`config.mk`:
```
export PLATFORM = ihp-sg13g2
export DESIGN_NAME = nibble_byte_packer
export DESIGN_NICKNAME = d
export VERILOG_FILES = /design/src/rtl/nibble_byte_packer.sv
export SDC_FILE = /design/constraint.sdc
export NUM_CORES = 1
export LEC_CHECK = 0
export ABC_AREA = 1
export BUFFER_PORTS_ARGS = -buffer_cell sg13g2_buf_1
export CORE_MARGIN = 20
export CORE_UTILIZATION = 44
export CTS_BUF_LIST = sg13g2_buf_8
export CTS_CLUSTER_DIAMETER = 50
export CTS_CLUSTER_SIZE = 7
export DETAILED_ROUTE_END_ITERATION = 16
export PLACE_DENSITY = 0.78
export SETUP_SLACK_MARGIN = 0.15
export SLEW_MARGIN = 30
export SYNTH_ARGS = -nofsm -noshare
export SYNTH_HDL_FRONTEND = slang
export SYNTH_SLANG_ARGS = --single-unit
```
`constraint.sdc`:
```
create_clock -name clk -period 1.2 [get_ports clk]
set_input_delay 0.06 -clock clk [delete_from_list [all_inputs] [get_ports clk]]
set_output_delay 0.06 -clock clk [all_outputs]
set_load 0.005 [all_outputs]
```
`src/rtl/nibble_byte_packer.sv`:
```
// nibble_byte_packer: packs pairs of 4-bit slices into bytes over valid/ready.
// Holds one partial nibble plus one output byte; flush pads a lone nibble with 4'h0.
//
// Ports:
//   clk, rst_n            clock, asynchronous active-low reset
//   in_valid/in_ready     nibble handshake, in_nib carries the slice
//   hi_first              order of the pair, sampled with the first nibble
//   flush                 complete a pending half byte with a zero pad nibble
//   out_valid/out_ready   byte handshake, out_byte carries the byte
//   out_padded            out_byte was completed by flush
//   byte_cnt              output handshake count, wraps modulo 2**CNT_W
//   out_parity            ^out_byte, only with NIBBLE_PACKER_PARITY_EN defined
//
// Build option: define NIBBLE_PACKER_PARITY_EN to add the out_parity port.
module nibble_byte_packer #(
    parameter int CNT_W = 8
) (
    input  logic             clk,
    input  logic             rst_n,
    input  logic             in_valid,
    output logic             in_ready,
    input  logic [3:0]       in_nib,
    input  logic             hi_first,
    input  logic             flush,
    output logic             out_valid,
    input  logic             out_ready,
    output logic [7:0]       out_byte,
    output logic             out_padded,
`ifdef NIBBLE_PACKER_PARITY_EN
    output logic             out_parity,
`endif
    output logic [CNT_W-1:0] byte_cnt
);

    typedef enum logic [1:0] {
        EMPTY = 2'd0,
        HALF  = 2'd1,
        FULL  = 2'd2
    } state_t;

    state_t     state;
    state_t     state_nxt;
    logic [3:0] nib_q;
    logic       order_q;
    logic       in_fire;
    logic       out_fire;
    logic       load_pair;
    logic       load_pad;
    logic [3:0] second;
    logic [7:0] new_byte;

    assign in_fire   = in_valid && in_ready;
    assign out_fire  = out_valid && out_ready;
    assign load_pair = (state == HALF) && in_fire;
    // A flush only counts when no nibble is taken in the same cycle.
    assign load_pad  = (state == HALF) && !in_fire && flush;

    // Second slot is either the incoming nibble or the zero pad.
    assign second    = load_pair ? in_nib : 4'h0;
    assign new_byte  = order_q ? {nib_q, second} : {second, nib_q};

    // State register
    always_ff @(posedge clk or negedge rst_n) begin
        if (!rst_n) begin
            state <= EMPTY;
        end else begin
            state <= state_nxt;
        end
    end

    // Next-state logic
    always_comb begin
        state_nxt = state;
        unique case (state)
            EMPTY: begin
                if (in_fire) state_nxt = HALF;
            end
            HALF: begin
                if (load_pair || load_pad) state_nxt = FULL;
            end
            FULL: begin
                if (out_fire) state_nxt = in_fire ? HALF : EMPTY;
            end
            default: state_nxt = EMPTY;
        endcase
    end

    // Output decode
    always_comb begin
        in_ready  = 1'b0;
        out_valid = 1'b0;
        unique case (state)
            EMPTY: in_ready = 1'b1;
            HALF:  in_ready = 1'b1;
            FULL: begin
                out_valid = 1'b1;
                // Room frees up in the same cycle the byte drains.
                in_ready  = out_ready;
            end
            default: begin
                in_ready  = 1'b0;
                out_valid = 1'b0;
            end
        endcase
    end

    // Datapath
    always_ff @(posedge clk or negedge rst_n) begin
        if (!rst_n) begin
            nib_q      <= 4'h0;
            order_q    <= 1'b0;
            out_byte   <= 8'h00;
            out_padded <= 1'b0;
            byte_cnt   <= '0;
        end else begin
            // First nibble of a pair: taken in EMPTY or while draining FULL.
            if (in_fire && (state != HALF)) begin
                nib_q   <= in_nib;
                order_q <= hi_first;
            end
            if (load_pair || load_pad) begin
                out_byte   <= new_byte;
                out_padded <= load_pad;
            end
            if (out_fire) begin
                byte_cnt <= byte_cnt + CNT_W'(1);
            end
        end
    end

`ifdef NIBBLE_PACKER_PARITY_EN
    always_ff @(posedge clk or negedge rst_n) begin
        if (!rst_n) begin
            out_parity <= 1'b0;
        end else if (load_pair || load_pad) begin
            out_parity <= ^new_byte;
        end
    end
`endif

endmodule

```
# Yosys cells after proc, flatten, opt, wreduce, memory -nomap -nowiden
# Cells that the tools add are included.
word_totals:
  reg_bits: 24
  in_bits: 10
  out_inout_bits: 19
  elab_cells: 33
op_classes:
  add_sub_neg: 1
  n_eq_ne: 6
  mux: 9
  n_reduce_logical: 11
ops:
  columns: ["op", "n"]
  rows:
  - ["$add 8x1->8 const B", 1]
  - ["$mux 8", 1]
  - ["$logic_and 1x1->1", 6]
  - ["$mux 2", 3]
  - ["$pmux 2 s3", 1]
  - ["$mux 4", 1]
  - ["$ne 2x1->1 const B", 2]
  - ["$ne 2x2->1 const B", 2]
  - ["$reduce_and 3->1", 1]
  - ["$eq 2x1->1 const B", 1]
  - ["$eq 2x2->1 const B", 1]
  - ["$logic_not 2->1", 1]
  - ["$mux 1", 2]
  - ["$pmux 1 s2", 1]
  - ["$reduce_or 2->1", 1]
  - ["$logic_not 1->1", 1]
  - ["$logic_or 1x1->1", 1]

# Logic depth before layout (Yosys ltp)
# Gate-level depths: netlist (run 1).
logic_depth:
  word_depth: 10
  depth_mapped: 7
  ltp_nobuf: 7

# Least setup slack after synthesis (run 1)
# OpenSTA, ideal clock, no wires.
synth_timing:
  path_kind: "register -> register"
  from: "reg state[1]"
  to: "reg byte_cnt[3]"
  setup_time_ns: 0.130
  arrival_ns: 0.687
  required_time_ns: 1.070
  slack_ns: 0.383
  stages_incl_launch_ff: 6
  n_path_buf: 0
  synth_period_minus_slack_ns: 0.817
  path_cell_list: "dfrbpq_1 nand2_2 nor2b_2 inv_1 nor3_1 xnor2_1"
synth_between:
  elab_chain_len: 3
synth_rtl:
  columns: ["item", "line", "text"]
  rows:
  - ["from (decl)", "41", "state_t state;"]
  - ["from (signal assigned)", "67", "state <= state_nxt;"]
  - ["$eq 2x2->1", "92", "unique case (state)"]
  - ["$mux 1", "92", null]
  - ["$logic_and 1x1->1", "53", "assign out_fire = out_valid && out_ready;"]
  - ["to (signal assigned)", "126", "byte_cnt <= byte_cnt + CNT_W'(1);"]
  - ["to (decl)", "32", "output logic [CNT_W-1:0] byte_cnt"]
# Every way passes these cells.
# A chain may end at the register's enable or synchronous reset.

# Worst setup path after layout (run 1)
layout_timing:
  from: "reg state[0]"
  to: "reg out_byte[6]"
layout_between:
  elab_chain_len: 8
  word_cells_on_any_way: 13
  cone_classes: "2 x eq/ne; 3 x mux; 8 x reduce/logical"
layout_rtl:
  columns: ["item", "line", "text"]
  rows:
  - ["$eq 2x1->1 or $logic_not 2->1 (tied branches)", "54, 56, 92", null]
  - ["$reduce_or 2->1 (no line)", null, null]
  - ["$pmux 1 s2", "92", null]
  - ["$logic_and 1x1->1", "52", "assign in_fire = in_valid && in_ready;"]
  - ["$logic_not 1->1", "56", "assign load_pad = (state == HALF) && !in_fire && flush;"]
  - ["$logic_and 1x1->1 (2 in series)", "56", null]
  - ["$logic_or 1x1->1", "121", "if (load_pair || load_pad) begin"]
  - ["to (signal assigned)", "122", "out_byte <= new_byte;"]
  - ["to (decl)", "27", "output logic [7:0] out_byte,"]
# Parallel ways exist; a longest one is shown, timed or not.

==> results.ini, run 1 <==
[outcome]
status = complete, no violations

[routing]
route.detailed.drc = 0
dr_wl_metal3_mm = 1.335
wl_metal4_um = 5
routedWlPerCell_um = 20.96
viasPerCell = 5.434
firstDrtPassIters = 4
drt-initial-drc-count = 57
routedLengthmetal2_mm = 2.138
routed_wl_mm = 3.479
vias = 902
drtAntennaViolNets = 0

[floorplan]
nWellTaps = 0
die_w_um = 108.0
dieArea_sq_um = 11670
die_h_um = 108.0
initial_core_util_pct = 46.81
io-pin-count = 29
coreArea_sq_um = 4349
rows = 17

[layout]
nets = 178
final_common_cell = buf_1
final_util_pct = 55.74
final_cell_mix = buf_1, dfrbpq_1, nor2_1
drive_gt1_share_pct = 9.036
syn2layout_area_growth_pct = 19.07
antenna_cells = 0

[critical_path]
crit_slowest_cell = dfrbpq_1
critPathCaptureType = flop
crit_family = simple AND/OR/NAND/NOR gates
critical_path_buf_inv_count = 2
start_kind = flop
worst_ep_arrival_time_ns = 0.99
path_class = flop to flop
slowest_delay_ns = 0.21
crit_fanout = 8
required_ns = 1.22
crit_chain = inv_4 > o21ai_1 > nand2_2 > buf_2 > nor3_1 > nor2_1

[sta]
fin_crit_sh_pct = 80.18
whs_ns = 0.09256
post-route-min-period_ns = 0.9621
setup_viol = 0
fanout_violations = 0
report.final.slew_viol_count = 0
rsz0062_at_grt = false
final.setup.tns_ns = 0
tightest_slew_ns = 0.2116
clock.fmax_ghz = 1.039
hold_violations = 0
maxSlewHeadroom_pct = 91.56
skew_ns = 0.001361

[synth]
synth-seq-cells = 24
ys_warn_count = 1
seq_area_frac_synth_pct = 57.75
ys_types = 17
synthMuxAreaShare_pct = 0
synth_xor_area_share_pct = 4.278
synth_comb_area_leader = simple AND/OR/NAND/NOR gates
syn_avg_cell_area_sq_um = 16.03
syn-instance-count = 127
synth_compound_area_share_pct = 4.902
synthSimpleGateAreaFrac_pct = 26.74
syn_nets = 137
synth_area_sq_um = 2036

[cts]
htreeDepth = 2
path_clk_slew_ns = 0.03
cts_buffers = 5
cts_buffer_depth = 2
clock-sinks = 24
root_buffer = buf_8
cts_tree = built
clock_latency_ns = 0.14

[placed_design]
port_buffers = 28
place_congestion = 0.4983
hpwl_mm = 2.829

[grt]
track_usage_pct = 4.496
grt_pass1_wl_mm = 5.810
grt_max_degree = 9
antenna_found_initial = 0
grt_pass1_vias = 965
gr-total-overflow = 0

[power_and_ir_drop]
peakVddDrop_uv = 4484
total_power_mw = 2.909
cellLeakagePower_nw = 129.9
power_density_nw_per_um2 = 1200

[worst_hold_path]
hp-class = input port to flop

[run]
cap_violations = 0

final timing paths:
kind                       cells after the start   startpoint  slack [ns]          end
hold / removal                                 3     hi_first        0.09      order_q
hold reg to reg                                1  byte_cnt[7]        0.29  byte_cnt[7]
max in group asynchronous                      2        rst_n        0.75  out_byte[5]
setup / recovery                               6     state[0]        0.24  out_byte[6]
min in group asynchronous                      1        rst_n        0.17   out_padded
setup reg to reg                               6     state[0]        0.24  out_byte[6]
per-layer routing:
metal | share of wire (%) | up-vias | GRT usage (%)
Metal1 | - | 503 | -
Metal2 | 61 | 397 | 12.86
Metal3 | 38 | 2 | 6.054
Metal4 | 0.14 | 0 | 0
Metal5 | 0 | - | 0
power by group:
group / internal, mW / switching, mW / total [mW]
sequential: 1.56 / 0.142 / 1.70
combinational: 0.314 / 0.403 / 0.717
clock: 0.307 / 0.185 / 0.492
cells by family (layout without fill, tap and decap cells):
group	after synthesis	in the layout
AND/OR/NAND/NOR	65	65
flip-flops	24	24
buffers and inverters	21	60
AO/OA/AOI/OAI	11	11
XOR/XNOR	6	6
sequential cells by signal, indices dropped and copies added (netlist names):
| signal | count |
|---|---|
| byte_cnt | 8 |
| out_byte | 8 |
| nib_q | 4 |
| state | 2 |
| order_q | 1 |
| out_padded | 1 |
through the flow:
| stage | setup slack (ns) | std cells | cell area, sq um |
|---|---|---|---|
| finish | 0.2379 | 166 | 2424 |
| global route | 0.1504 | 166 | 2424 |
| CTS | 0.1807 | 165 | 2400 |
| detailed placement | 0.1887 | 160 | 2283 |
| global placement | 0.2654 | 160 | 2283 |
| floorplan | 0.3830 | 127 | 2036 |
cell type report:
type                       count  area (sq um)
fill                         250          1925
inverter                      19         114.3
sequential                    24          1176
multi-input combinational     82         745.7
timing repair buffer          36         270.3
clock buffer                   5         117.9
Yosys cell counts:
cell type  instances  share of area, %
nand3_1            3               1.3
dfrbpq_1          24                58
nor2b_1            5               2.2
xnor2_1            5               3.6
nand4_1            2               1.1
inv_4              2               1.1
nor3_1            18               8.0
nand2b_1           1              0.45
buf_1              2              0.71
nor2b_2            1              0.62
a21oi_1            3               1.3
nand2_1           11               3.9
xor2_1             1              0.71
nand2_2            3               1.6
o21ai_1            8               3.6
nor2_1            21               7.5
inv_1             17               4.5
worst min-delay path, stage by stage:
cell,delay [ns]
buf_1,0.05
nor2_1,0.06
a21oi_1,0.03
what timing repair did:
| action | 4_1_cts | 5_1_grt |
|---|---|---|
| gates resized for setup | 0 | 3 |
| hold buffers | 0 | 0 |
| setup buffers | 0 | 1 |
| setup endpoints to repair | 0 | 13 |
Power figures use the tool's default switching activity.
==> run 2, diff against run 1 <==
--- a/config.mk
+++ b/config.mk
@@ -5,7 +5,7 @@
 export SDC_FILE = /design/constraint.sdc
 export NUM_CORES = 1
 export LEC_CHECK = 0
-export ABC_AREA = 1
+export ABC_AREA = 0
 export BUFFER_PORTS_ARGS = -buffer_cell sg13g2_buf_1
 export CORE_MARGIN = 20
 export CORE_UTILIZATION = 44
@@ -13,7 +13,7 @@
 export CTS_CLUSTER_DIAMETER = 50
 export CTS_CLUSTER_SIZE = 7
 export DETAILED_ROUTE_END_ITERATION = 16
-export PLACE_DENSITY = 0.78
+export PLACE_DENSITY = 0.77
 export SETUP_SLACK_MARGIN = 0.15
 export SLEW_MARGIN = 30
 export SYNTH_ARGS = -nofsm -noshare
==> constraint.sdc (replaced) <==
create_clock -name clk -period 0.91 [get_ports clk]
set_input_delay 0.0455 -clock clk [delete_from_list [all_inputs] [get_ports clk]]
set_output_delay 0.0455 -clock clk [all_outputs]
set_load 0.005 [all_outputs]
==> run 2 against run 1 <==
Net effect:
- sequential power up 34%
- sequential cell count unchanged
- final cell count up 0.60%
- core utilization up 5.8 points
- synthesized area up 2.7%
- clock skew about the same
- critical path type unchanged
==> results.ini, run 2 <==
[critical_path]
required_ns = 0.94  ; was 1.22 ns
path_class = flop to flop  ; unchanged
crit_fanout = 7  ; was 8
worstReg2RegEnd = nib_q[0]  ; was out_byte[6]
start_kind = flop  ; unchanged
r2r_slack_ns = 0.09  ; was 0.24 ns
critPathCaptureType = flop  ; unchanged
rr_startpoint = state[1]  ; was state[0]
worst_ep_arrival_time_ns = 0.85  ; was 0.99 ns
rr_worst_depth = 5  ; was 6

[grt]
grt_max_degree = 9  ; unchanged
track_usage_pct = 4.910  ; was 4.496%
antenna_found_initial = 0  ; unchanged
gr-total-overflow = 0  ; unchanged
grt_pass1_vias = 1015  ; was 965
grtUsagemetal2_pct = 12.83  ; was 12.86%
grt-busiest-layer = Metal2  ; unchanged
grt_pass1_wl_mm = 6.343  ; was 5.810 mm
grt_use_metal4_pct = 0  ; unchanged
use_metal3_pct = 7.496  ; was 6.054%

[layout]
final_common_cell = buf_1  ; unchanged
fin_cells = 167  ; was 166
antenna_cells = 0  ; unchanged
syn2layout_area_growth_pct = 29.95  ; was 19.07%
final_cell_mix = buf_1, dfrbpq_1, a21oi_1  ; was buf_1, dfrbpq_1, nor2_1
drive_gt1_share_pct = 22.75  ; was 9.036%
final_util_pct = 61.58  ; was 55.74%
nets = 176  ; was 178
largestRegisters = byte_cnt x8, out_byte x8, nib_q x4  ; unchanged
fin_area_sq_um = 2716  ; was 2424 sq um

[routing]
routedWlPerCell_um = 24.31  ; was 20.96 um
drtAntennaViolNets = 0  ; unchanged
vias = 979  ; was 902
drt-initial-drc-count = 41  ; was 57
viasPerCell = 5.862  ; was 5.434
route.detailed.drc = 0  ; unchanged
firstDrtPassIters = 4  ; unchanged
routed_wl_mm = 4.059  ; was 3.479 mm

[power_and_ir_drop]
switching_share_pct = 24.41  ; was 25.09%
peakVddDrop_uv = 11450  ; was 4484 uV
pwr-share-seq_pct = 57.2  ; was 58.4%
p_sw_mw = 0.9683  ; was 0.7298 mW
cellLeakagePower_nw = 125.5  ; was 129.9 nW
combPwrFrac_pct = 25.9  ; was 24.7%
power_density_nw_per_um2 = 1460  ; was 1200 nW/um^2
internal_power_mw = 2.998  ; was 2.179 mW
total_power_mw = 3.967  ; was 2.909 mW
clkPwrFrac_pct = 16.8  ; was 16.9%

[placed_design]
hpwl_mm = 3.094  ; was 2.829 mm
dpl.cell_count = 148  ; was 160
placed_cell_area_sq_um = 2375  ; was 2283 sq um
place_congestion = 0.5351  ; was 0.4983
port_buffers = 28  ; unchanged
pre_cts_ws_ns = 0.03386  ; was 0.1887 ns

[floorplan]
nWellTaps = 0  ; unchanged
die_w_um = 108.9  ; was 108.0 um
die_h_um = 108.9  ; was 108.0 um
dieArea_sq_um = 11860  ; was 11670 sq um
initial_core_util_pct = 47.39  ; was 46.81%
rows = 17  ; unchanged
coreArea_sq_um = 4411  ; was 4349 sq um
io-pin-count = 29  ; unchanged

[synth]
synth_area_sq_um = 2090  ; was 2036 sq um
ys_types = 23  ; was 17
synth-main-ff-cell = dfrbpq_1  ; unchanged
synth_compound_area_share_pct = 8.681  ; was 4.902%
synth_comb_area_leader = simple AND/OR/NAND/NOR gates  ; unchanged
seq_area_frac_synth_pct = 56.25  ; was 57.75%
synthSimpleGateAreaFrac_pct = 21.01  ; was 26.74%
synth-seq-cells = 24  ; unchanged
synth_xor_area_share_pct = 5.556  ; was 4.278%
synth.area.top_cells = dfrbpq_1, a21oi_1, nor3_1  ; was dfrbpq_1, nor3_1, nor2_1
syn_avg_cell_area_sq_um = 18.50  ; was 16.03 sq um
yosysTopAreaCell = dfrbpq_1  ; unchanged
synth_common_cells = dfrbpq_1, a21oi_1, nor3_1  ; was dfrbpq_1, nor2_1, nor3_1
syn-instance-count = 113  ; was 127
synthMuxAreaShare_pct = 4.340  ; was 0%
netlist.area_leader.share_pct = 56.25  ; was 57.75%
ys_warn_count = 1  ; unchanged
yosysMostFrequentCell = dfrbpq_1  ; unchanged
syn_nets = 123  ; was 137

[cts]
clock_latency_ns = 0.14  ; about the same
cts_buffer_depth = 2  ; unchanged
hold_buffers = 0  ; unchanged
htreeDepth = 2  ; unchanged
cts_tree = built  ; unchanged
cts_buffers = 5  ; unchanged
root_buffer = buf_8  ; unchanged
path_clk_slew_ns = 0.03  ; about the same
clock-sinks = 24  ; unchanged

[sta]
final.setup.worst_slack_ns = 0.08987  ; was 0.2379 ns
fin_crit_sh_pct = 90.12  ; was 80.18%
tightest_slew_ns = 0.2335  ; was 0.2116 ns
whs_ns = 0.09265  ; was 0.09256 ns
post-route-min-period_ns = 0.8201  ; was 0.9621 ns
skew_ns = 0.001817  ; was 0.001361 ns
clock.fmax_ghz = 1.219  ; was 1.039 GHz
final.setup.tns_ns = 0  ; unchanged
fanout_violations = 0  ; unchanged
rsz0062_at_grt = true  ; was false
setup_viol = 0  ; unchanged
hold_violations = 0  ; unchanged
maxSlewHeadroom_pct = 90.69  ; was 91.56%
report.final.slew_viol_count = 0  ; unchanged

[run]
cap_violations = 0  ; unchanged

[worst_hold_path]
min_to = order_q  ; unchanged
holdCritStartpoint = hi_first  ; unchanged
whs_path_depth = 2  ; was 3
hp-class = input port to flop  ; unchanged

[outcome]
status = complete, no violations  ; unchanged

[run 2: critical path, stage by stage (launching register included)]
cell	delay, ns
dfrbpq_2	0.22
buf_1	0.08
nand2b_1	0.06
nand3b_1	0.06
buf_4	0.12
mux2_1	0.16
[run 2: worst max-delay path by stage]
stage                      from     endpoint  cells after the start
global route           state[1]     nib_q[2]                      5
global placement       state[0]  out_byte[1]                      5
finish                 state[1]     nib_q[0]                      5
floorplan           byte_cnt[0]  byte_cnt[5]                      3
CTS                    state[1]  byte_cnt[6]                      4
detailed placement     state[0]  out_byte[3]                      5
[run 2: logic make-up after synthesis]
family | Yosys count
mux | 5
xor+xnor | 8
buf+inv | 10
simple gates | 46
flops | 24
compound gates | 20
[run 2: layout make-up]
type,instances,area (sq um)
Fill cell,216,1695
Sequential cell,24,1183
Multi-Input combinational cell,79,923.5
Timing Repair Buffer,53,459.0
Clock buffer,5,117.9
Clock inverter,3,16.33
Inverter,3,16.33
[run 2: repair_timing]
item | 4_1_cts | 5_1_grt
endpoints found under the setup margin | 20 | 26
setup buffers | 10 | 1
pin swaps | 5 | 5
resized for setup | 6 | 15
gates cloned | 0 | 0
[run 2: metal layers]
metal	vias up	wire length (um)
Metal3	13	1754
Metal1	525	-
Metal4	0	48
Metal2	441	2256
Metal5	-	0
[run 2: power by group through the flow]
stage / combinational (mW) / clock [mW] / sequential, mW
finish: 1.03 / 0.667 / 2.27
global route: 1.14 / 0.715 / 2.31
CTS: 0.981 / 0.678 / 2.26
detailed placement: 0.874 / 0 / 2.27
global placement: 0.852 / 0 / 2.25
floorplan: 0.517 / 0 / 2.22
==> run 3, diff against run 2 <==
--- a/config.mk
+++ b/config.mk
@@ -14,8 +14,8 @@
 export CTS_CLUSTER_SIZE = 7
 export DETAILED_ROUTE_END_ITERATION = 16
 export PLACE_DENSITY = 0.77
-export SETUP_SLACK_MARGIN = 0.15
-export SLEW_MARGIN = 30
+export SETUP_SLACK_MARGIN = 0.05
+export SLEW_MARGIN = 20
 export SYNTH_ARGS = -nofsm -noshare
 export SYNTH_HDL_FRONTEND = slang
 export SYNTH_SLANG_ARGS = --single-unit
==> run 3 against run 2 <==
Net effect:
- maximum frequency decreased by 2.5%
- register-to-register slack worse by 0.02 ns
- clock-buffer cell count is the same
- non-clock buffer count is 6 lower
- highest routed layer is now Metal5
- setup slack lost 0.021 ns
- sequential power barely moved
- sequential share of layout area up 2.9 points
- final area fell by 6.2%
- first-iteration DRC count increased by 24%
- clock skew rose by 0.00078 ns
- core utilization shrank 3.8 points
==> results.ini, run 3 (synthesis gave the netlist of run 2 again) <==
[routing]
firstDrtPassIters = 4  ; unchanged
drt-initial-drc-count = 51  ; was 41
routed_wl_mm = 4.115  ; was 4.059 mm
route.detailed.drc = 0  ; unchanged
routedWlPerCell_um = 26.04  ; was 24.31 um
vias = 986  ; was 979
viasPerCell = 6.241  ; was 5.862
drtAntennaViolNets = 0  ; unchanged
dr_wl_metal3_mm = 2.051  ; was 1.754 mm
wl_metal4_um = 31  ; was 48 um
routedLengthmetal2_mm = 2.027  ; was 2.256 mm

[sta]
post-route-min-period_ns = 0.8409  ; was 0.8201 ns
report.final.slew_viol_count = 0  ; unchanged
hold_violations = 0  ; unchanged
tightest_slew_ns = 0.1958  ; was 0.2335 ns
setup_viol = 0  ; unchanged
rsz0062_at_grt = true  ; unchanged
final.setup.worst_slack_ns = 0.06912  ; was 0.08987 ns
maxSlewHeadroom_pct = 92.19  ; was 90.69%
fanout_violations = 0  ; unchanged
skew_ns = 0.002593  ; was 0.001817 ns
fin_crit_sh_pct = 92.40  ; was 90.12%
clock.fmax_ghz = 1.189  ; was 1.219 GHz

[cts]
cts_tree = built  ; unchanged
clock-sinks = 24  ; unchanged
cts_buffers = 5  ; unchanged
clock_latency_ns = 0.14  ; about the same
htreeDepth = 2  ; unchanged
cts_buffer_depth = 2  ; unchanged
hold_buffers = 0  ; unchanged
path_clk_slew_ns = 0.03  ; about the same
root_buffer = buf_8  ; unchanged

[layout]
seq_area_sq_um = 1183  ; unchanged
syn2layout_area_growth_pct = 21.88  ; was 29.95%
antenna_cells = 0  ; unchanged
final_cell_mix = buf_1, dfrbpq_1, a21oi_1  ; unchanged
nets = 170  ; was 176
nFillCells = 253  ; was 216
fin_area_sq_um = 2547  ; was 2716 sq um
multi_input_area_sq_um = 852.8  ; was 923.5 sq um
final_common_cell = buf_1  ; unchanged
largestRegisters = byte_cnt x8, out_byte x8, nib_q x4  ; unchanged
drive_gt1_share_pct = 12.66  ; was 22.75%

[critical_path]
critPathCaptureType = flop  ; unchanged
r2r_slack_ns = 0.07  ; was 0.09 ns
crit_family = simple AND/OR/NAND/NOR gates  ; was flip-flops
worstReg2RegEnd = out_byte[5]  ; was nib_q[0]
start_kind = flop  ; unchanged
critical_path_buf_inv_count = 1  ; was 2
worst_ep_arrival_time_ns = 0.86  ; was 0.85 ns
slowest_delay_ns = 0.20  ; was 0.22 ns
crit_fanout = 8  ; was 7
rr_worst_depth = 4  ; was 5
rr_startpoint = state[0]  ; was state[1]
crit_chain = nor2b_2 > buf_4 > nand4_1 > a21oi_1  ; was buf_1 > nand2b_1 > nand3b_1 > buf_4 > mux2_1
path_class = flop to flop  ; unchanged
required_ns = 0.93  ; was 0.94 ns
crit_slowest_cell = dfrbpq_2  ; unchanged
cp.depth = 4  ; was 5
crit_path_start = state[0]  ; was state[1]
crit_path_end = out_byte[5]  ; was nib_q[0]

[grt]
gr-total-overflow = 0  ; unchanged
grt_max_degree = 9  ; unchanged
grt_pass1_vias = 973  ; was 1015
track_usage_pct = 5.065  ; was 4.910%
grt_pass1_wl_mm = 6.422  ; was 6.343 mm
antenna_found_initial = 0  ; unchanged

[floorplan]
die_h_um = 108.9  ; unchanged
rows = 17  ; unchanged
dieArea_sq_um = 11860  ; unchanged
io-pin-count = 29  ; unchanged
initial_core_util_pct = 47.39  ; unchanged
die_w_um = 108.9  ; unchanged
coreArea_sq_um = 4411  ; unchanged
nWellTaps = 0  ; unchanged

[placed_design]
hpwl_mm = 3.146  ; was 3.094 mm
pre_cts_ws_ns = -0.02887  ; was 0.03386 ns
placed_cell_area_sq_um = 2339  ; was 2375 sq um
place_congestion = 0.5522  ; was 0.5351
port_buffers = 28  ; unchanged

[power_and_ir_drop]
power_density_nw_per_um2 = 1503  ; was 1460 nW/um^2
cellLeakagePower_nw = 128.8  ; was 125.5 nW
peakVddDrop_uv = 7262  ; was 11450 uV

[worst_hold_path]
hp-class = input port to flop  ; unchanged

[run]
cap_violations = 0  ; unchanged

[outcome]
status = complete, no violations  ; unchanged

run 3: cell types whose count changed in the layout (fill, tap and decap cells not counted), moves of 2 or more:
cell and change:
inv_1 -3, buf_8 -2, nor3_2 -3, a21oi_1 +6, a21oi_2 -6, nand2_1 +2, nor3_1 +3, nand2_2 -2
buf_2 -3
run 3: through the flow:
| stage | hold slack (ns) | cells | util, % | power [mW] | setup TNS, ns |
|---|---|---|---|---|---|
| CTS | 0.1025 | 157 | 56.64 | 3.808 | 0 |
| detailed placement | 0.2602 | 149 | 53.02 | 3.104 | -0.07695 |
| global placement | 0.2378 | 149 | 53.02 | 3.064 | 0 |
| finish | 0.1107 | 158 | 57.75 | 3.829 | 0 |
| floorplan | 0.1425 | 113 | - | 2.720 | 0 |
| global route | 0.1070 | 158 | 57.75 | 4.030 | 0 |
run 3: worst min-delay path by stage:
stage          startpoint           to  slack (ns)  depth (start not counted)
5_1_grt          hi_first      order_q        0.11                          2
3_5_place_dp     hi_first      order_q        0.26                          2
2_1_floorplan       rst_n  byte_cnt[0]        0.14                          0
4_1_cts          hi_first      order_q        0.10                          2
6_report         hi_first      order_q        0.11                          2
3_3_place_gp     hi_first      order_q        0.24                          2
run 3: area by class of cell:
type	count	share of cell area (%)
inverters	3	0.6410
multi-input cells	79	33.48
repair buffers	47	14.81
flip-flops and latches	24	46.44
clock buffers	5	4.630
run 3: what timing repair did:
item	4_1_cts	5_1_grt
endpoints found under the setup margin	16	11
setup buffers	3	1
resized for setup	3	7
pin swaps	1	4
run 3: power breakdown:
| part | total (mW) | internal, mW | switching, mW |
|---|---|---|---|
| combinational | 0.913 | 0.457 | 0.456 |
| sequential | 2.26 | 2.04 | 0.212 |
| clock | 0.660 | 0.405 | 0.255 |
| total | 3.83 | 2.91 | 0.923 |
run 3: layer usage:
metal | global-route usage [%] | up-vias | part of all wire, %
Metal5 | 0 | - | 0.12
Metal4 | 0 | 2 | 0.75
Metal3 | 8.626 | 10 | 50
Metal2 | 12.03 | 465 | 49
Metal1 | - | 509 | -
